$ cat config.mk
export PLATFORM = ihp-sg13g2
export DESIGN_NAME = alu_op_sequencer
export DESIGN_NICKNAME = d
export VERILOG_FILES = /design/src/rtl/alu_seq_pkg.sv /design/src/rtl/alu_4bit.sv /design/src/rtl/alu_seq_arb2.sv /design/src/rtl/alu_op_sequencer.sv
export SDC_FILE = /design/constraint.sdc
export NUM_CORES = 1
export LEC_CHECK = 0
export ABC_AREA = 1
export BUFFER_PORTS_ARGS = -buffer_cell sg13g2_buf_2
export CAP_MARGIN = 20
export CELL_PAD_IN_SITES_DETAIL_PLACEMENT = 1
export CELL_PAD_IN_SITES_GLOBAL_PLACEMENT = 1
export CORE_ASPECT_RATIO = 0.9
export CORE_MARGIN = 17
export CORE_UTILIZATION = 44
export DETAILED_ROUTE_END_ITERATION = 8
export PLACE_DENSITY_LB_ADDON = 0.1
export SKIP_CTS_REPAIR_TIMING = 1
export SLEW_MARGIN = 5
export SYNTH_ARGS = -nofsm -noshare
export SYNTH_HDL_FRONTEND = slang
export SYNTH_SLANG_ARGS = --single-unit
$ cat constraint.sdc
create_clock -name clk -period 3.6 [get_ports clk]
set_clock_uncertainty 0.15 [all_clocks]
set_input_delay 0.54 -clock clk [delete_from_list [all_inputs] [get_ports clk]]
set_output_delay 0.54 -clock clk [all_outputs]
set_load 0.005 [all_outputs]
$ cat src/rtl/alu_seq_pkg.sv
// Shared definitions for the two-requester ALU sequencer.
package alu_seq_pkg;

  localparam int unsigned DATA_W = 4;

  // ALU opcodes (sel encoding of alu_4bit)
  localparam logic [2:0] OP_ADD = 3'b000;
  localparam logic [2:0] OP_SUB = 3'b001;
  localparam logic [2:0] OP_AND = 3'b010;
  localparam logic [2:0] OP_OR  = 3'b011;
  localparam logic [2:0] OP_XOR = 3'b100;
  localparam logic [2:0] OP_NOT = 3'b101;
  localparam logic [2:0] OP_INC = 3'b110;
  localparam logic [2:0] OP_DEC = 3'b111;

  typedef enum logic [1:0] {
    StIdle,
    StExec,
    StResp
  } state_e;

endpackage

$ cat src/rtl/alu_4bit.sv
// Combinational 4-bit ALU. Only ADD and SUB produce a carry; SUB carry = no borrow.
module alu_4bit
  import alu_seq_pkg::*;
(
  input  logic [DATA_W-1:0] a,
  input  logic [DATA_W-1:0] b,
  input  logic [2:0]        sel,
  output logic [DATA_W-1:0] result,
  output logic              cout
);

  logic [DATA_W:0] sum;

  // Operation decode; logic/INC/DEC leave cout at 0
  always_comb begin
    sum    = '0;
    result = '0;
    cout   = 1'b0;
    unique case (sel)
      OP_ADD: begin
        sum    = {1'b0, a} + {1'b0, b};
        result = sum[DATA_W-1:0];
        cout   = sum[DATA_W];
      end
      OP_SUB: begin
        sum    = {1'b0, a} + {1'b0, ~b} + {{DATA_W{1'b0}}, 1'b1};
        result = sum[DATA_W-1:0];
        cout   = sum[DATA_W];
      end
      OP_AND: result = a & b;
      OP_OR:  result = a | b;
      OP_XOR: result = a ^ b;
      OP_NOT: result = ~a;
      OP_INC: result = a + {{(DATA_W-1){1'b0}}, 1'b1};
      OP_DEC: result = a - {{(DATA_W-1){1'b0}}, 1'b1};
    endcase
  end

endmodule

$ cat src/rtl/alu_seq_arb2.sv
// Two-input arbiter producing a one-hot grant; pointer state lives in the parent.
module alu_seq_arb2 #(
  parameter int unsigned PRIO_MODE = 0
) (
  input  logic       valid0,
  input  logic       valid1,
  input  logic       ptr,
  output logic [1:0] grant
);

  // Fixed priority favours requester 0; round-robin lets ptr break ties
  always_comb begin
    grant = 2'b00;
    if (PRIO_MODE != 0) begin
      grant = {valid1 & ~valid0, valid0};
    end else if (valid0 && valid1) begin
      grant = ptr ? 2'b10 : 2'b01;
    end else begin
      grant = {valid1, valid0};
    end
  end

endmodule

$ cat src/rtl/alu_op_sequencer.sv
// Two-requester front end for a shared alu_4bit: arbitrate, latch, execute, respond.
// Optional macro ALU_SEQ_FLAGS_EN adds registered rsp_zero / rsp_neg outputs.
module alu_op_sequencer
  import alu_seq_pkg::*;
#(
  parameter int unsigned PRIO_MODE = 0
) (
  input  logic              clk,
  input  logic              rst_n,
  input  logic              req0_valid,
  output logic              req0_ready,
  input  logic [DATA_W-1:0] req0_a,
  input  logic [DATA_W-1:0] req0_b,
  input  logic [2:0]        req0_op,
  input  logic              req1_valid,
  output logic              req1_ready,
  input  logic [DATA_W-1:0] req1_a,
  input  logic [DATA_W-1:0] req1_b,
  input  logic [2:0]        req1_op,
  output logic              rsp_valid,
  input  logic              rsp_ready,
  output logic              rsp_id,
  output logic [DATA_W-1:0] rsp_result,
  output logic              rsp_cout,
`ifdef ALU_SEQ_FLAGS_EN
  output logic              rsp_zero,
  output logic              rsp_neg,
`endif
  output logic              busy
);

  state_e            state_q, state_d;
  logic              ptr_q;
  logic              id_q;
  logic [DATA_W-1:0] a_q, b_q;
  logic [2:0]        op_q;
  logic [1:0]        grant;
  logic [DATA_W-1:0] alu_result;
  logic              alu_cout;
  logic              accept;

  alu_seq_arb2 #(
    .PRIO_MODE(PRIO_MODE)
  ) u_arb (
    .valid0(req0_valid),
    .valid1(req1_valid),
    .ptr   (ptr_q),
    .grant (grant)
  );

  alu_4bit u_alu (
    .a     (a_q),
    .b     (b_q),
    .sel   (op_q),
    .result(alu_result),
    .cout  (alu_cout)
  );

  // Next state and handshake outputs; grants only reach requesters in IDLE
  always_comb begin
    state_d    = state_q;
    req0_ready = 1'b0;
    req1_ready = 1'b0;
    accept     = 1'b0;
    unique case (state_q)
      StIdle: begin
        req0_ready = grant[0];
        req1_ready = grant[1];
        accept     = |grant;
        if (accept) state_d = StExec;
      end
      StExec: state_d = StResp;
      StResp: if (rsp_ready) state_d = StIdle;
      default: state_d = StIdle;
    endcase
  end

  assign rsp_valid = (state_q == StResp);
  assign busy      = (state_q != StIdle);
  assign rsp_id    = id_q;

  // State register
  always_ff @(posedge clk or negedge rst_n) begin
    if (!rst_n) state_q <= StIdle;
    else        state_q <= state_d;
  end

  // Operand latch on accept, result capture in EXEC, pointer advance on response
  always_ff @(posedge clk or negedge rst_n) begin
    if (!rst_n) begin
      a_q        <= '0;
      b_q        <= '0;
      op_q       <= '0;
      id_q       <= 1'b0;
      ptr_q      <= 1'b0;
      rsp_result <= '0;
      rsp_cout   <= 1'b0;
`ifdef ALU_SEQ_FLAGS_EN
      rsp_zero   <= 1'b0;
      rsp_neg    <= 1'b0;
`endif
    end else begin
      if (accept) begin
        a_q  <= grant[1] ? req1_a  : req0_a;
        b_q  <= grant[1] ? req1_b  : req0_b;
        op_q <= grant[1] ? req1_op : req0_op;
        id_q <= grant[1];
      end
      if (state_q == StExec) begin
        rsp_result <= alu_result;
        rsp_cout   <= alu_cout;
`ifdef ALU_SEQ_FLAGS_EN
        rsp_zero   <= (alu_result == '0);
        rsp_neg    <= alu_result[DATA_W-1];
`endif
      end
      // Pointer moves to the requester that did not just win
      if ((state_q == StResp) && rsp_ready) ptr_q <= ~id_q;
    end
  end

endmodule

# == Yosys cells after proc, flatten, opt, wreduce, memory -nomap -nowiden ==
# Cells that the tools add are included.
# word_totals
regBits,20
latch_bits,0
ram_bits,0
mem_bits_ro,0
in_bits,27
out_inout_bits,10
elab_cells,50
mem_count,0
# classes
addsub,5
n_mul,0
div,0
n_lt_le_gt_ge,0
n_eq_ne,11
shift,0
muxes,13
n_bitwise,6
reduce_logical,7
# op_table
cell,n
one-hot mux 4 bit (8 select lines),1
equality test 3 bit (second input constant),4
adder 4 x 4 -> 5 bit,2
2-to-1 mux 2 bit,4
2-to-1 mux 4 bit,2
NOT 4 bit,2
equality test 3 x 2 -> 1 bit (second input constant),2
one-hot mux 2 bit (3 select lines),1
adder 5 x 1 -> 5 bit (second input constant),1
adder 4 x 1 -> 4 bit (second input constant),1
AND 4 bit,1
OR 4 bit,1
subtractor 4 x 1 -> 4 bit (second input constant),1
bitwise XOR 4 bit,1
equality test 3 x 1 -> 1 bit (second input constant),1
zero test 3 bit,1
2-to-1 mux 1 bit,3
2-to-1 mux 3 bit,1
equality test 2 x 1 -> 1 bit (second input constant),1
equality test 2 bit (second input constant),1
logical AND 1 bit,2
zero test 2 bit,1
inequality test 2 x 1 -> 1 bit (second input constant),1
inequality test 2 bit (second input constant),1
other kinds (5),5

# == Logic depth before layout (Yosys ltp) ==
# Gate-level depths: netlist of the first run.
# logic_depth
word_depth,5
depth_mapped,11
mapped_depth_nobuf,10

# == Hierarchy ==
# Synthesis of the first run repeated with hierarchy kept, for this count alone.
# hier_totals
cells_unflattened,246
area_unflattened_um2,2884.9
# modules_own_cells
module,n_inst,cells_per_inst,area_each_um2,seq_area_each_um2
alu_op_sequencer,1,129,1897.9,979.8
alu_4bit,1,112,932.6,0.0
alu_seq_arb2,1,5,54.4,0.0

# == Worst setup path after synthesis of the first run ==
# Ideal clock, no wire load.
# synth_timing
path_type,in2out
start,in req0_valid
end,out req1_ready
arrival_time_ns,0.785
required_time_ns,2.910
setup_slack_ns,2.125
cell_stages,4
n_path_buf,1
path_cell_list,inv_1 > o21ai_1 > buf_1 > nor2_1
# synth_between
elab_chain_len,3
# synth_rtl
item,line,text
start: declaration,alu_op_sequencer.sv:10,"input logic req0_valid,"
logical AND 1 bit,alu_seq_arb2.sv:16,end else if (valid0 && valid1) begin
2-to-1 mux 2 bit,alu_seq_arb2.sv:16,
2-to-1 mux 1 bit,alu_op_sequencer.sv:65,unique case (state_q)
end: declaration,alu_op_sequencer.sv:16,"output logic req1_ready,"
# Every way passes these cells.

# == Worst setup path after layout of the first run ==
# layout_timing
start,in req0_valid
end,out req0_ready
# layout_between
elab_chain_len,3
# layout_rtl
item,line,text
logical AND 1 bit,alu_seq_arb2.sv:16,
2-to-1 mux 2 bit (*),alu_seq_arb2.sv:16,
2-to-1 mux 1 bit (*),alu_op_sequencer.sv:65,
end: declaration,alu_op_sequencer.sv:11,"output logic req0_ready,"
# Every way passes the cells marked *; elsewhere a longest branch is shown, timed or not.

==> impl_results.html, run 1 <==
<table>
<tr><th>Metric</th><th>Value</th></tr>
<tr><th colspan="2">Synth</th></tr>
<tr><td>Count of warnings emitted by yosys</td><td>1</td></tr>
<tr><td>Combinational family with the most area after synthesis</td><td>simple AND/OR/NAND/NOR gates</td></tr>
<tr><td>Count of distinct cell types in the synthesized netlist</td><td>27</td></tr>
<tr><td>Cell count after synthesis</td><td>216</td></tr>
<tr><td>Share of the synthesized area in the top cell type</td><td>36.7%</td></tr>
<tr><td>Synthesized-area fraction occupied by xor and xnor cells</td><td>2.18%</td></tr>
<tr><td>Cell types with the highest counts after synthesis</td><td>31 x sg13g2_a21oi_1, 30 x sg13g2_inv_1, 28 x sg13g2_nor2_1</td></tr>
<tr><td>Number of register bits inferred by synthesis</td><td>20</td></tr>
<tr><td>Sequential element share of the synthesized area</td><td>36.7%</td></tr>
<tr><td>Synthesized netlist net count</td><td>243</td></tr>
<tr><td>Post-Synthesis Mean Instance Area</td><td>12.3 sq um</td></tr>
<tr><td>Multiplexer fraction of the synthesized cell area</td><td>0%</td></tr>
<tr><td>Compound-Gate Fraction of Synth Area</td><td>17.0%</td></tr>
<tr><td>Most frequent cell after synthesis</td><td>sg13g2_a21oi_1</td></tr>
<tr><td>Post-synth top area cell</td><td>sg13g2_dfrbpq_1</td></tr>
<tr><td>Leading post-synthesis cells by cell area</td><td>sg13g2_dfrbpq_1 37%, sg13g2_a21oi_1 11%, sg13g2_nor2_1 7.6%</td></tr>
<tr><td>Simple-gate share of the synthesized area</td><td>33.3%</td></tr>
<tr><td>Synth Cell Area</td><td>0.00267 sq mm</td></tr>
<tr><td>Leading register cell type out of synthesis</td><td>sg13g2_dfrbpq_1</td></tr>
<tr><th colspan="2">Setup path</th></tr>
<tr><td>Start-to-end type of the worst setup path</td><td>primary input to output pin</td></tr>
<tr><td>WP data arrival</td><td>0.89 ns</td></tr>
<tr><td>CP Launch Type</td><td>primary input</td></tr>
<tr><td>Endpoint class of the critical path</td><td>output pin</td></tr>
<tr><td>Biggest fanout along the worst timing path</td><td>3</td></tr>
<tr><td>Required time of the worst setup path</td><td>2.91 ns</td></tr>
<tr><th colspan="2">Timing</th></tr>
<tr><td>Total setup violations reported at the end of the flow</td><td>0</td></tr>
<tr><td>Pins over their fanout limit</td><td>0</td></tr>
<tr><td>Fin. Hold Viols</td><td>0</td></tr>
<tr><td>Setup repair after global routing missed its margin</td><td>false</td></tr>
<tr><td>Setup TNS Final</td><td>0 ns</td></tr>
<tr><td>Share of the clock period used by the worst path</td><td>43.9%</td></tr>
<tr><td>Max Freq</td><td>0.633 GHz</td></tr>
<tr><td>Smallest setup slack after layout</td><td>2.02 ns</td></tr>
<tr><td>Fin. max-slew vios</td><td>0</td></tr>
<tr><td>Max-slew headroom at the worst pin</td><td>90.1%</td></tr>
<tr><td>Post-route minimum period</td><td>1.58 ns</td></tr>
<tr><td>Slew at the pin with the worst max-slew slack</td><td>0.248 ns</td></tr>
<tr><td>Worst hold slack across all endpoints</td><td>0.143 ns</td></tr>
<tr><th colspan="2">Floorplanning</th></tr>
<tr><td>Row count</td><td>19</td></tr>
<tr><td>Tap cell count</td><td>0</td></tr>
<tr><td>Placeable core area</td><td>0.00586 sq mm</td></tr>
<tr><td>Horizontal die dimension</td><td>116 microns</td></tr>
<tr><td>Overall die area</td><td>0.0125 sq mm</td></tr>
<tr><td>Die Height</td><td>108 microns</td></tr>
<tr><td>Total I/O pin count</td><td>37</td></tr>
<tr><td>Initial Utilization</td><td>45.5%</td></tr>
<tr><th colspan="2">Clock tree</th></tr>
<tr><td>Number of clock sinks seen by CTS</td><td>20</td></tr>
<tr><td>Clock Latency Late Sink</td><td>0.18 ns</td></tr>
<tr><td>Number of H-tree branching levels</td><td>2</td></tr>
<tr><td>Clock tree root buffer cell</td><td>sg13g2_buf_4</td></tr>
<tr><td>Clock-pin slew of the registers on the worst-case setup and hold paths</td><td>0.04 ns</td></tr>
<tr><td>Clock buffer count from CTS</td><td>5</td></tr>
<tr><td>Buffer depth of the longest clock path</td><td>2</td></tr>
<tr><td>Clock tree from TritonCTS</td><td>built</td></tr>
<tr><th colspan="2">Detailed routing</th></tr>
<tr><td>Wirelength, routed</td><td>5530 microns</td></tr>
<tr><td>Vias after detailed routing</td><td>1449</td></tr>
<tr><td>Routed length on Metal2</td><td>2830 microns</td></tr>
<tr><td>Metal4 routed wirelength</td><td>49 microns</td></tr>
<tr><td>Average wire per standard cell</td><td>21.3 microns</td></tr>
<tr><td>Metal3 wire length</td><td>2650 microns</td></tr>
<tr><td>DR iter-0 viols</td><td>79</td></tr>
<tr><td>Via density</td><td>5.57</td></tr>
<tr><td>Uppermost metal layer occupied by signal nets</td><td>Metal4</td></tr>
<tr><td># DRC</td><td>0</td></tr>
<tr><td>Pre-antenna DRT Iters</td><td>4</td></tr>
<tr><td>Post-route ant nets</td><td>0</td></tr>
<tr><th colspan="2">Layout</th></tr>
<tr><td>Total inserted antenna cells</td><td>0</td></tr>
<tr><td>Share of post-route cells with drive strength above 1</td><td>20.8%</td></tr>
<tr><td>NumNets Final</td><td>289</td></tr>
<tr><td>Final standard cell area without fillers</td><td>0.00303 sq mm</td></tr>
<tr><td>Area growth from synthesis to final layout</td><td>13.6%</td></tr>
<tr><td>Number of standard cells in the layout, taps in and fillers out</td><td>260</td></tr>
<tr><th colspan="2">Global routing</th></tr>
<tr><td>Residual overflow from global routing</td><td>0</td></tr>
<tr><td>Vias in the first global route</td><td>1616</td></tr>
<tr><td>Initial antenna violation count</td><td>0</td></tr>
<tr><td>Maximum number of pins on one net before global-route repair</td><td>9</td></tr>
<tr><td>Total global routing track utilization</td><td>6.54%</td></tr>
<tr><td>Global-route wire length before repair</td><td>9200 microns</td></tr>
<tr><th colspan="2">Power</th></tr>
<tr><td>Pleak</td><td>161 nW</td></tr>
<tr><td>Peak VDD IR</td><td>2390 uV</td></tr>
<tr><td>Pwr/cell area</td><td>394 mW/mm^2</td></tr>
<tr><th colspan="2">Place</th></tr>
<tr><td>Place WS</td><td>1.86 ns</td></tr>
<tr><td>Placer congestion estimate</td><td>0.519</td></tr>
<tr><td>Placed Cells incl. Taps</td><td>255</td></tr>
<tr><td>Post-detailed-placement cell area</td><td>0.00296 sq mm</td></tr>
<tr><td>Number of I/O port buffers</td><td>36</td></tr>
<tr><td>Half-perimeter wire length of the detailed placement result</td><td>4520 microns</td></tr>
<tr><th colspan="2">Worst hold path</th></tr>
<tr><td>Worst Hold Class</td><td>flip-flop to flip-flop</td></tr>
<tr><th colspan="2">Flow run</th></tr>
<tr><td>MaxCap Viol Count</td><td>0</td></tr>
<tr><th colspan="2">Status</th></tr>
<tr><td>Result of the run</td><td>completed</td></tr>
</table>
==> cells by family after synthesis <==
family                 after synthesis
AO/OA/AOI/OAI                       48
flip-flops                          20
AND/OR/NAND/NOR                    105
buffers and inverters               39
XOR/XNOR                             4
==> flip-flops by register name, summed over array words and instances (netlist names) <==
name and flops:
a_q 4, b_q 4, rsp_result 4, op_q 3, state_q 2, ptr_q 1
rsp_cout 1, rsp_id 1
==> path summary, 6_finish.rpt <==
path / start / end / slack, ns / depth (start not counted)
min in group asynchronous: rst_n / b_q[2] / 0.43 / 1
worst max register to register: op_q[2] / rsp_result[3] / 2.19 / 10
worst min-delay path: rsp_cout / rsp_cout / 0.14 / 2
max in group asynchronous: rst_n / op_q[1] / 2.30 / 3
worst min register to register: rsp_cout / rsp_cout / 0.14 / 2
worst max-delay path: req0_valid / req0_ready / 2.02 / 4
==> metal layers <==
metal / up-vias / track usage, %
Metal5: - / 0
Metal4: 0 / 0
Metal3: 9 / 10.9
Metal1: 801 / -
Metal2: 639 / 16.1
==> power breakdown <==
| group | internal (W) | switching (W) | total [W] |
|---|---|---|---|
| Sequential | 0.000453 | 0.0000767 | 0.000530 |
| Clock | 0.0000511 | 0.0000501 | 0.000101 |
| Combinational | 0.000227 | 0.000335 | 0.000562 |
==> cell type report <==
type	count	area, sq um
Clock buffer	5	72.6
Fill cell	466	2830
Inverter	32	178
Multi-Input combinational cell	157	1400
Sequential cell	20	980
Timing Repair Buffer	46	399
==> per-stage QoR <==
| stage | util, % | total power, W |
|---|---|---|
| 4_1_cts | 51.7 | 0.00120 |
| 2_1_floorplan | - | 0.000955 |
| 3_3_place_gp | 50.5 | 0.00108 |
| 5_1_grt | 51.7 | 0.00130 |
| 3_5_place_dp | 50.5 | 0.00109 |
| 6_report | 51.7 | 0.00119 |
==> placed cells by master, fill, tap and decap left out, types with 4 or more instances in the layout <==
cell type / instances
sg13g2_buf_2: 36
sg13g2_a21oi_1: 31
sg13g2_inv_1: 30
sg13g2_nor2_1: 28
sg13g2_nand2_1: 27
sg13g2_dfrbpq_1: 20
sg13g2_nor2b_1: 13
sg13g2_nand3_1: 13
sg13g2_o21ai_1: 12
sg13g2_buf_1: 10
sg13g2_nor3_1: 6
sg13g2_nand2b_1: 5
sg13g2_buf_4: 5
sg13g2_nand2_2: 4
sg13g2_xnor2_1: 4
==> worst max-delay path: stages <==
cell,delay [ns]
sg13g2_buf_2,0.06
sg13g2_nand2_1,0.05
sg13g2_a21oi_1,0.13
sg13g2_buf_2,0.11
(Power assumes the default switching activity.)
==> run 2: changes to the inputs <==
Settings changed: CORE_UTILIZATION 44 to 37.
Clock period 3.6 ns to 1.43 ns, I/O delays scaled along.
==> run 2 against run 1 <==
Clock power grew 140%. Utilization shrank 5.7 points. First-iteration DRC count shrank 15%. Non-clock buffer count grew 7. Cell area grew 2.0%. Sequential cell count is the same. Die area grew 13%. Combinational power grew to 2.7 times the previous value. Critical endpoint is now rsp_result[1]. Largest power group unchanged.
==> impl_results.html, run 2 (same netlist as run 1, synthesis figures left out) <==
<table>
<tr><th>Metric</th><th>Value</th></tr>
<tr><th colspan="2">Status</th></tr>
<tr><td>Result of the run</td><td>completed</td></tr>
<tr><th colspan="2">Global routing</th></tr>
<tr><td>Vias in the first global route</td><td>1639</td></tr>
<tr><td>Residual overflow from global routing</td><td>0</td></tr>
<tr><td>Global-route wire length before repair</td><td>10200 microns</td></tr>
<tr><td>Total global routing track utilization</td><td>6.44%</td></tr>
<tr><td>Initial antenna violation count</td><td>0</td></tr>
<tr><td>Maximum number of pins on one net before global-route repair</td><td>9</td></tr>
<tr><th colspan="2">Place</th></tr>
<tr><td>Place WS</td><td>0.149 ns</td></tr>
<tr><td>Placer congestion estimate</td><td>0.494</td></tr>
<tr><td>Number of I/O port buffers</td><td>36</td></tr>
<tr><td>Half-perimeter wire length of the detailed placement result</td><td>5080 microns</td></tr>
<tr><td>Post-detailed-placement cell area</td><td>0.00301 sq mm</td></tr>
<tr><th colspan="2">Setup path</th></tr>
<tr><td>Start-to-end type of the worst setup path</td><td>flip-flop to flip-flop</td></tr>
<tr><td>Delay of the slowest cell on the worst path</td><td>0.22 ns</td></tr>
<tr><td>CP Launch Type</td><td>flip-flop</td></tr>
<tr><td>Biggest fanout along the worst timing path</td><td>7</td></tr>
<tr><td>Critical Path Slowest Stage Cell</td><td>sg13g2_dfrbpq_2</td></tr>
<tr><td>Sequence of cells on the critical path</td><td>nor2_1 -&gt; inv_1 -&gt; nor2_1 -&gt; a21oi_1 -&gt; o21ai_1 -&gt; nor3_1 -&gt; a22oi_1</td></tr>
<tr><td>Cell occurring most often along the worst timing path</td><td>sg13g2_nor2_1</td></tr>
<tr><td>Endpoint class of the critical path</td><td>flip-flop</td></tr>
<tr><td>Startpoint of the worst register-to-register path</td><td>op_q[1]</td></tr>
<tr><td>Slack of the worst reg-to-reg path</td><td>0.16 ns</td></tr>
<tr><td>WP data arrival</td><td>1.18 ns</td></tr>
<tr><td>Reg2reg end</td><td>rsp_result[1]</td></tr>
<tr><td>Worst reg2reg path depth</td><td>7</td></tr>
<tr><td>Required time of the worst setup path</td><td>1.33 ns</td></tr>
<tr><th colspan="2">Detailed routing</th></tr>
<tr><td>Via density</td><td>5.60</td></tr>
<tr><td>Metal3 wire length</td><td>2630 microns</td></tr>
<tr><td>DR iter-0 viols</td><td>67</td></tr>
<tr><td>Metal4 routed wirelength</td><td>176 microns</td></tr>
<tr><td>Routed length on Metal2</td><td>3320 microns</td></tr>
<tr><td>Wirelength, routed</td><td>6130 microns</td></tr>
<tr><td>Vias after detailed routing</td><td>1494</td></tr>
<tr><td>Pre-antenna DRT Iters</td><td>4</td></tr>
<tr><td>Post-route ant nets</td><td>0</td></tr>
<tr><td># DRC</td><td>0</td></tr>
<tr><td>Average wire per standard cell</td><td>23.0 microns</td></tr>
<tr><th colspan="2">Timing</th></tr>
<tr><td>Pins over their fanout limit</td><td>0</td></tr>
<tr><td>Worst hold slack across all endpoints</td><td>0.0285 ns</td></tr>
<tr><td>Fin. max-slew vios</td><td>0</td></tr>
<tr><td>Slew at the pin with the worst max-slew slack</td><td>0.230 ns</td></tr>
<tr><td>Share of the clock period used by the worst path</td><td>89.1%</td></tr>
<tr><td>Max Freq</td><td>0.785 GHz</td></tr>
<tr><td>Setup repair after global routing missed its margin</td><td>false</td></tr>
<tr><td>Max-slew headroom at the worst pin</td><td>90.8%</td></tr>
<tr><td>Total setup violations reported at the end of the flow</td><td>0</td></tr>
<tr><td>Setup TNS Final</td><td>0 ns</td></tr>
<tr><td>Post-route minimum period</td><td>1.27 ns</td></tr>
<tr><td>Fin. Hold Viols</td><td>0</td></tr>
<tr><td>Smallest setup slack after layout</td><td>0.157 ns</td></tr>
<tr><th colspan="2">Layout</th></tr>
<tr><td>Fillers</td><td>530</td></tr>
<tr><td>Total inserted antenna cells</td><td>0</td></tr>
<tr><td>Register Area</td><td>982 sq um</td></tr>
<tr><td>Most frequent standard cell in the layout excluding fill and tap cells</td><td>sg13g2_buf_2</td></tr>
<tr><td>Multi-input combinational cell area</td><td>0.00140 sq mm</td></tr>
<tr><td>Final standard cell area without fillers</td><td>0.00309 sq mm</td></tr>
<tr><td>Share of post-route cells with drive strength above 1</td><td>21.7%</td></tr>
<tr><td>Core utilization of the finished layout</td><td>46.0%</td></tr>
<tr><td>Leading cell types in the layout, fill and taps excluded</td><td>38 x sg13g2_buf_2, 31 x sg13g2_a21oi_1, 30 x sg13g2_inv_1</td></tr>
<tr><td>Largest registers</td><td>a_q (4), b_q (4), rsp_result (4)</td></tr>
<tr><td>Area growth from synthesis to final layout</td><td>15.9%</td></tr>
<tr><td>NumNets Final</td><td>296</td></tr>
<tr><th colspan="2">Floorplanning</th></tr>
<tr><td>Overall die area</td><td>0.0141 sq mm</td></tr>
<tr><td>Tap cell count</td><td>0</td></tr>
<tr><td>Row count</td><td>20</td></tr>
<tr><td>Horizontal die dimension</td><td>123 microns</td></tr>
<tr><td>Total I/O pin count</td><td>37</td></tr>
<tr><td>Placeable core area</td><td>0.00671 sq mm</td></tr>
<tr><td>Initial Utilization</td><td>39.7%</td></tr>
<tr><td>Die Height</td><td>115 microns</td></tr>
<tr><th colspan="2">Clock tree</th></tr>
<tr><td>Clock Latency Late Sink</td><td>0.19 ns</td></tr>
<tr><td>Number of H-tree branching levels</td><td>2</td></tr>
<tr><td>Clock-pin slew of the registers on the worst-case setup and hold paths</td><td>0.04 ns</td></tr>
<tr><td>Buffer depth of the longest clock path</td><td>2</td></tr>
<tr><td>Number of clock sinks seen by CTS</td><td>20</td></tr>
<tr><td>Clock tree from TritonCTS</td><td>built</td></tr>
<tr><td>Clock tree root buffer cell</td><td>sg13g2_buf_4</td></tr>
<tr><td>Clock buffer count from CTS</td><td>5</td></tr>
<tr><th colspan="2">Flow run</th></tr>
<tr><td>MaxCap Viol Count</td><td>0</td></tr>
<tr><th colspan="2">Worst hold path</th></tr>
<tr><td>Number of cells traversed by the worst hold path</td><td>2</td></tr>
<tr><td>Worst Hold Class</td><td>primary input to flip-flop</td></tr>
<tr><td>Hold path endpoint</td><td>state_q[1]</td></tr>
<tr><td>Hold path startpoint</td><td>rsp_ready</td></tr>
<tr><th colspan="2">Power</th></tr>
<tr><td>Pwr/cell area</td><td>992 mW/mm^2</td></tr>
<tr><td>Peak VDD IR</td><td>5220 uV</td></tr>
<tr><td>Pleak</td><td>211 nW</td></tr>
</table>
==> run 2: cell types whose count changed in the layout (fill, tap and decap cells not counted), sizes merged <==
cell / change
buf: +7
==> run 2: final cells by class <==
type	instances	area share, %
inverters	32	5.75
multi-input cells	157	45.4
flip-flops and latches	20	31.8
clock buffers	5	2.35
repair buffers	53	14.7
==> run 2: worst max-delay path, delay by kind of cell, from the launching register on <==
family / cells / cell delay [ns]
and+or+nand+nor: 3 / 0.35
AOI/OAI and AO/OA: 3 / 0.29
DFF: 1 / 0.22
buffers and inverters: 1 / 0.13
==> run 2: power breakdown <==
group	internal, W	switching [W]	total [W]
logic	0.000600	0.000893	0.00149
registers	0.00114	0.000181	0.00133
clock network	0.000128	0.000118	0.000247
==> run 2: worst max path at each step <==
stage               start             to  slack [ns]  cells past startpoint
2_1_floorplan     op_q[2]  rsp_result[3]        0.26                      9
3_3_place_gp   req0_valid         a_q[1]        0.14                      8
3_5_place_dp   req0_valid         a_q[1]        0.15                      8
4_1_cts           op_q[1]       rsp_cout        0.14                      8
5_1_grt            a_q[1]  rsp_result[3]        0.04                      8
6_report          op_q[1]  rsp_result[1]        0.16                      7
==> run 2: routing by layer <==
| metal | part of all wire, % | track usage, % | up-vias |
|---|---|---|---|
| Metal5 | 0 | 0 | - |
| Metal4 | 2.9 | 0.141 | 0 |
| Metal3 | 43 | 9.75 | 24 |
| Metal2 | 54 | 17.1 | 655 |
| Metal1 | - | - | 815 |
==> run 2: through the flow <==
stage / total power [W] / std cells
6_report: 0.00307 / 267
5_1_grt: 0.00336 / 267
4_1_cts: 0.00309 / 267
3_5_place_dp: 0.00282 / 262
3_3_place_gp: 0.00279 / 262
2_1_floorplan: 0.00240 / 216
==> run 3: changes to the inputs <==
Settings changed: CORE_MARGIN 17 to unset.
==> run 3 against run 2 <==
Sequential share of layout area shrank 0.45 points. Hold slack better by 0.0035 ns. Routed wire length is 4.3% lower. Worst setup slack got worse by 0.016 ns. Cell area increased by 1.2%. Non-clock buffer count is 6 higher.
==> impl_results.html, run 3 (same netlist as run 1, synthesis figures left out) <==
<table>
<tr><th>Metric</th><th>Value</th></tr>
<tr><th colspan="2">Status</th></tr>
<tr><td>Result of the run</td><td>completed</td></tr>
<tr><th colspan="2">Power</th></tr>
<tr><td>Pwr/cell area</td><td>976 mW/mm^2</td></tr>
<tr><td>Pleak</td><td>205 nW</td></tr>
<tr><td>Peak VDD IR</td><td>5350 uV</td></tr>
<tr><td>Overall power consumption</td><td>0.00305 W</td></tr>
<tr><th colspan="2">Floorplanning</th></tr>
<tr><td>Overall die area</td><td>0.0144 sq mm</td></tr>
<tr><td>Row count</td><td>20</td></tr>
<tr><td>Die Height</td><td>116 microns</td></tr>
<tr><td>Horizontal die dimension</td><td>124 microns</td></tr>
<tr><td>Initial Utilization</td><td>39.7%</td></tr>
<tr><td>Tap cell count</td><td>0</td></tr>
<tr><td>Placeable core area</td><td>0.00671 sq mm</td></tr>
<tr><td>Total I/O pin count</td><td>37</td></tr>
<tr><th colspan="2">Setup path</th></tr>
<tr><td>Biggest fanout along the worst timing path</td><td>7</td></tr>
<tr><td>Endpoint class of the critical path</td><td>flip-flop</td></tr>
<tr><td>Start-to-end type of the worst setup path</td><td>flip-flop to flip-flop</td></tr>
<tr><td>Required time of the worst setup path</td><td>1.35 ns</td></tr>
<tr><td>WP data arrival</td><td>1.21 ns</td></tr>
<tr><td>Worst reg2reg path depth</td><td>10</td></tr>
<tr><td>CP Launch Type</td><td>flip-flop</td></tr>
<tr><th colspan="2">Clock tree</th></tr>
<tr><td>Clock-pin slew of the registers on the worst-case setup and hold paths</td><td>0.04 ns</td></tr>
<tr><td>Number of H-tree branching levels</td><td>2</td></tr>
<tr><td>Clock tree from TritonCTS</td><td>built</td></tr>
<tr><td>Clock buffer count from CTS</td><td>5</td></tr>
<tr><td>Number of clock sinks seen by CTS</td><td>20</td></tr>
<tr><td>Buffer depth of the longest clock path</td><td>2</td></tr>
<tr><td>Clock Latency Late Sink</td><td>0.18 ns</td></tr>
<tr><td>Clock tree root buffer cell</td><td>sg13g2_buf_4</td></tr>
<tr><th colspan="2">Global routing</th></tr>
<tr><td>Vias in the first global route</td><td>1681</td></tr>
<tr><td>Maximum number of pins on one net before global-route repair</td><td>9</td></tr>
<tr><td>Total global routing track utilization</td><td>5.83%</td></tr>
<tr><td>Global-route wire length before repair</td><td>9800 microns</td></tr>
<tr><td>Initial antenna violation count</td><td>0</td></tr>
<tr><td>Residual overflow from global routing</td><td>0</td></tr>
<tr><th colspan="2">Detailed routing</th></tr>
<tr><td>Vias after detailed routing</td><td>1520</td></tr>
<tr><td>Wirelength, routed</td><td>5870 microns</td></tr>
<tr><td>Pre-antenna DRT Iters</td><td>6</td></tr>
<tr><td>Average wire per standard cell</td><td>21.5 microns</td></tr>
<tr><td>Via density</td><td>5.57</td></tr>
<tr><td># DRC</td><td>0</td></tr>
<tr><td>Post-route ant nets</td><td>0</td></tr>
<tr><td>DR iter-0 viols</td><td>74</td></tr>
<tr><th colspan="2">Place</th></tr>
<tr><td>Post-detailed-placement cell area</td><td>0.00305 sq mm</td></tr>
<tr><td>Number of I/O port buffers</td><td>36</td></tr>
<tr><td>Placer congestion estimate</td><td>0.496</td></tr>
<tr><td>Half-perimeter wire length of the detailed placement result</td><td>5040 microns</td></tr>
<tr><th colspan="2">Layout</th></tr>
<tr><td>Core utilization of the finished layout</td><td>46.6%</td></tr>
<tr><td>Final standard cell area without fillers</td><td>0.00313 sq mm</td></tr>
<tr><td>Area growth from synthesis to final layout</td><td>17.3%</td></tr>
<tr><td>Share of post-route cells with drive strength above 1</td><td>20.5%</td></tr>
<tr><td>Most frequent standard cell in the layout excluding fill and tap cells</td><td>sg13g2_buf_2</td></tr>
<tr><td>Total inserted antenna cells</td><td>0</td></tr>
<tr><td>NumNets Final</td><td>302</td></tr>
<tr><td>Leading cell types in the layout, fill and taps excluded</td><td>38 x sg13g2_buf_2, 31 x sg13g2_a21oi_1, 30 x sg13g2_inv_1</td></tr>
<tr><td>Largest registers</td><td>a_q (4), b_q (4), rsp_result (4)</td></tr>
<tr><th colspan="2">Timing</th></tr>
<tr><td>Setup TNS Final</td><td>0 ns</td></tr>
<tr><td>Max Freq</td><td>0.776 GHz</td></tr>
<tr><td>Max-slew headroom at the worst pin</td><td>91.1%</td></tr>
<tr><td>Slew at the pin with the worst max-slew slack</td><td>0.223 ns</td></tr>
<tr><td>Post-route minimum period</td><td>1.29 ns</td></tr>
<tr><td>Pins over their fanout limit</td><td>0</td></tr>
<tr><td>Share of the clock period used by the worst path</td><td>90.1%</td></tr>
<tr><td>Fin. max-slew vios</td><td>0</td></tr>
<tr><td>Worst hold slack across all endpoints</td><td>0.0319 ns</td></tr>
<tr><td>Setup repair after global routing missed its margin</td><td>false</td></tr>
<tr><td>Fin. Hold Viols</td><td>0</td></tr>
<tr><td>Total setup violations reported at the end of the flow</td><td>0</td></tr>
<tr><th colspan="2">Worst hold path</th></tr>
<tr><td>Worst Hold Class</td><td>primary input to flip-flop</td></tr>
<tr><td>Number of cells traversed by the worst hold path</td><td>2</td></tr>
<tr><th colspan="2">Flow run</th></tr>
<tr><td>MaxCap Viol Count</td><td>0</td></tr>
</table>
[run 3: worst paths after layout]
kind	slack (ns)	end	start
worst max-delay path	0.14	rsp_result[3]	op_q[0]
worst min-delay path	0.03	state_q[1]	rsp_ready
worst max register to register	0.14	rsp_result[3]	op_q[0]
worst min register to register	0.15	rsp_cout	rsp_cout
max in group asynchronous	0.73	state_q[0]	rst_n
min in group asynchronous	0.11	b_q[2]	rst_n
[run 3: worst max-delay path: stages (launching register included)]
cell and delay (ns):
sg13g2_dfrbpq_1 0.26, sg13g2_inv_1 0.13, sg13g2_nor2_2 0.11, sg13g2_nand2_1 0.08, sg13g2_nand2_2 0.05, sg13g2_nand3_1 0.11, sg13g2_nand2_1 0.06, sg13g2_nand2_1 0.05
sg13g2_nand3_1 0.04, sg13g2_nor2b_2 0.11, sg13g2_nor2b_2 0.03
[run 3: area by class of cell]
class	instances	area, sq um
multi-input cells	157	1400
repair buffers	59	497
flip-flops and latches	20	980
clock buffers	5	72.6
fillers	545	3590
inverters	32	178
[run 3: where the power goes]
part	switching [W]	total (W)	internal (W)
Clock	0.000114	0.000242	0.000128
Sequential	0.000173	0.00132	0.00114
Combinational	0.000881	0.00150	0.000616
[run 3: per-stage QoR]
step	setup WS, ns	std cells
floorplan	0.258	216
global placement	0.158	267
detailed placement	0.152	267
CTS	0.142	272
global route	0.0177	273
finish	0.141	273
[run 3: routing by layer]
layer   GRT usage [%]  wire length [microns]
Metal2           14.1                   3160
Metal3           9.72                   2690
Metal4              0                     22
Metal5              0                      0
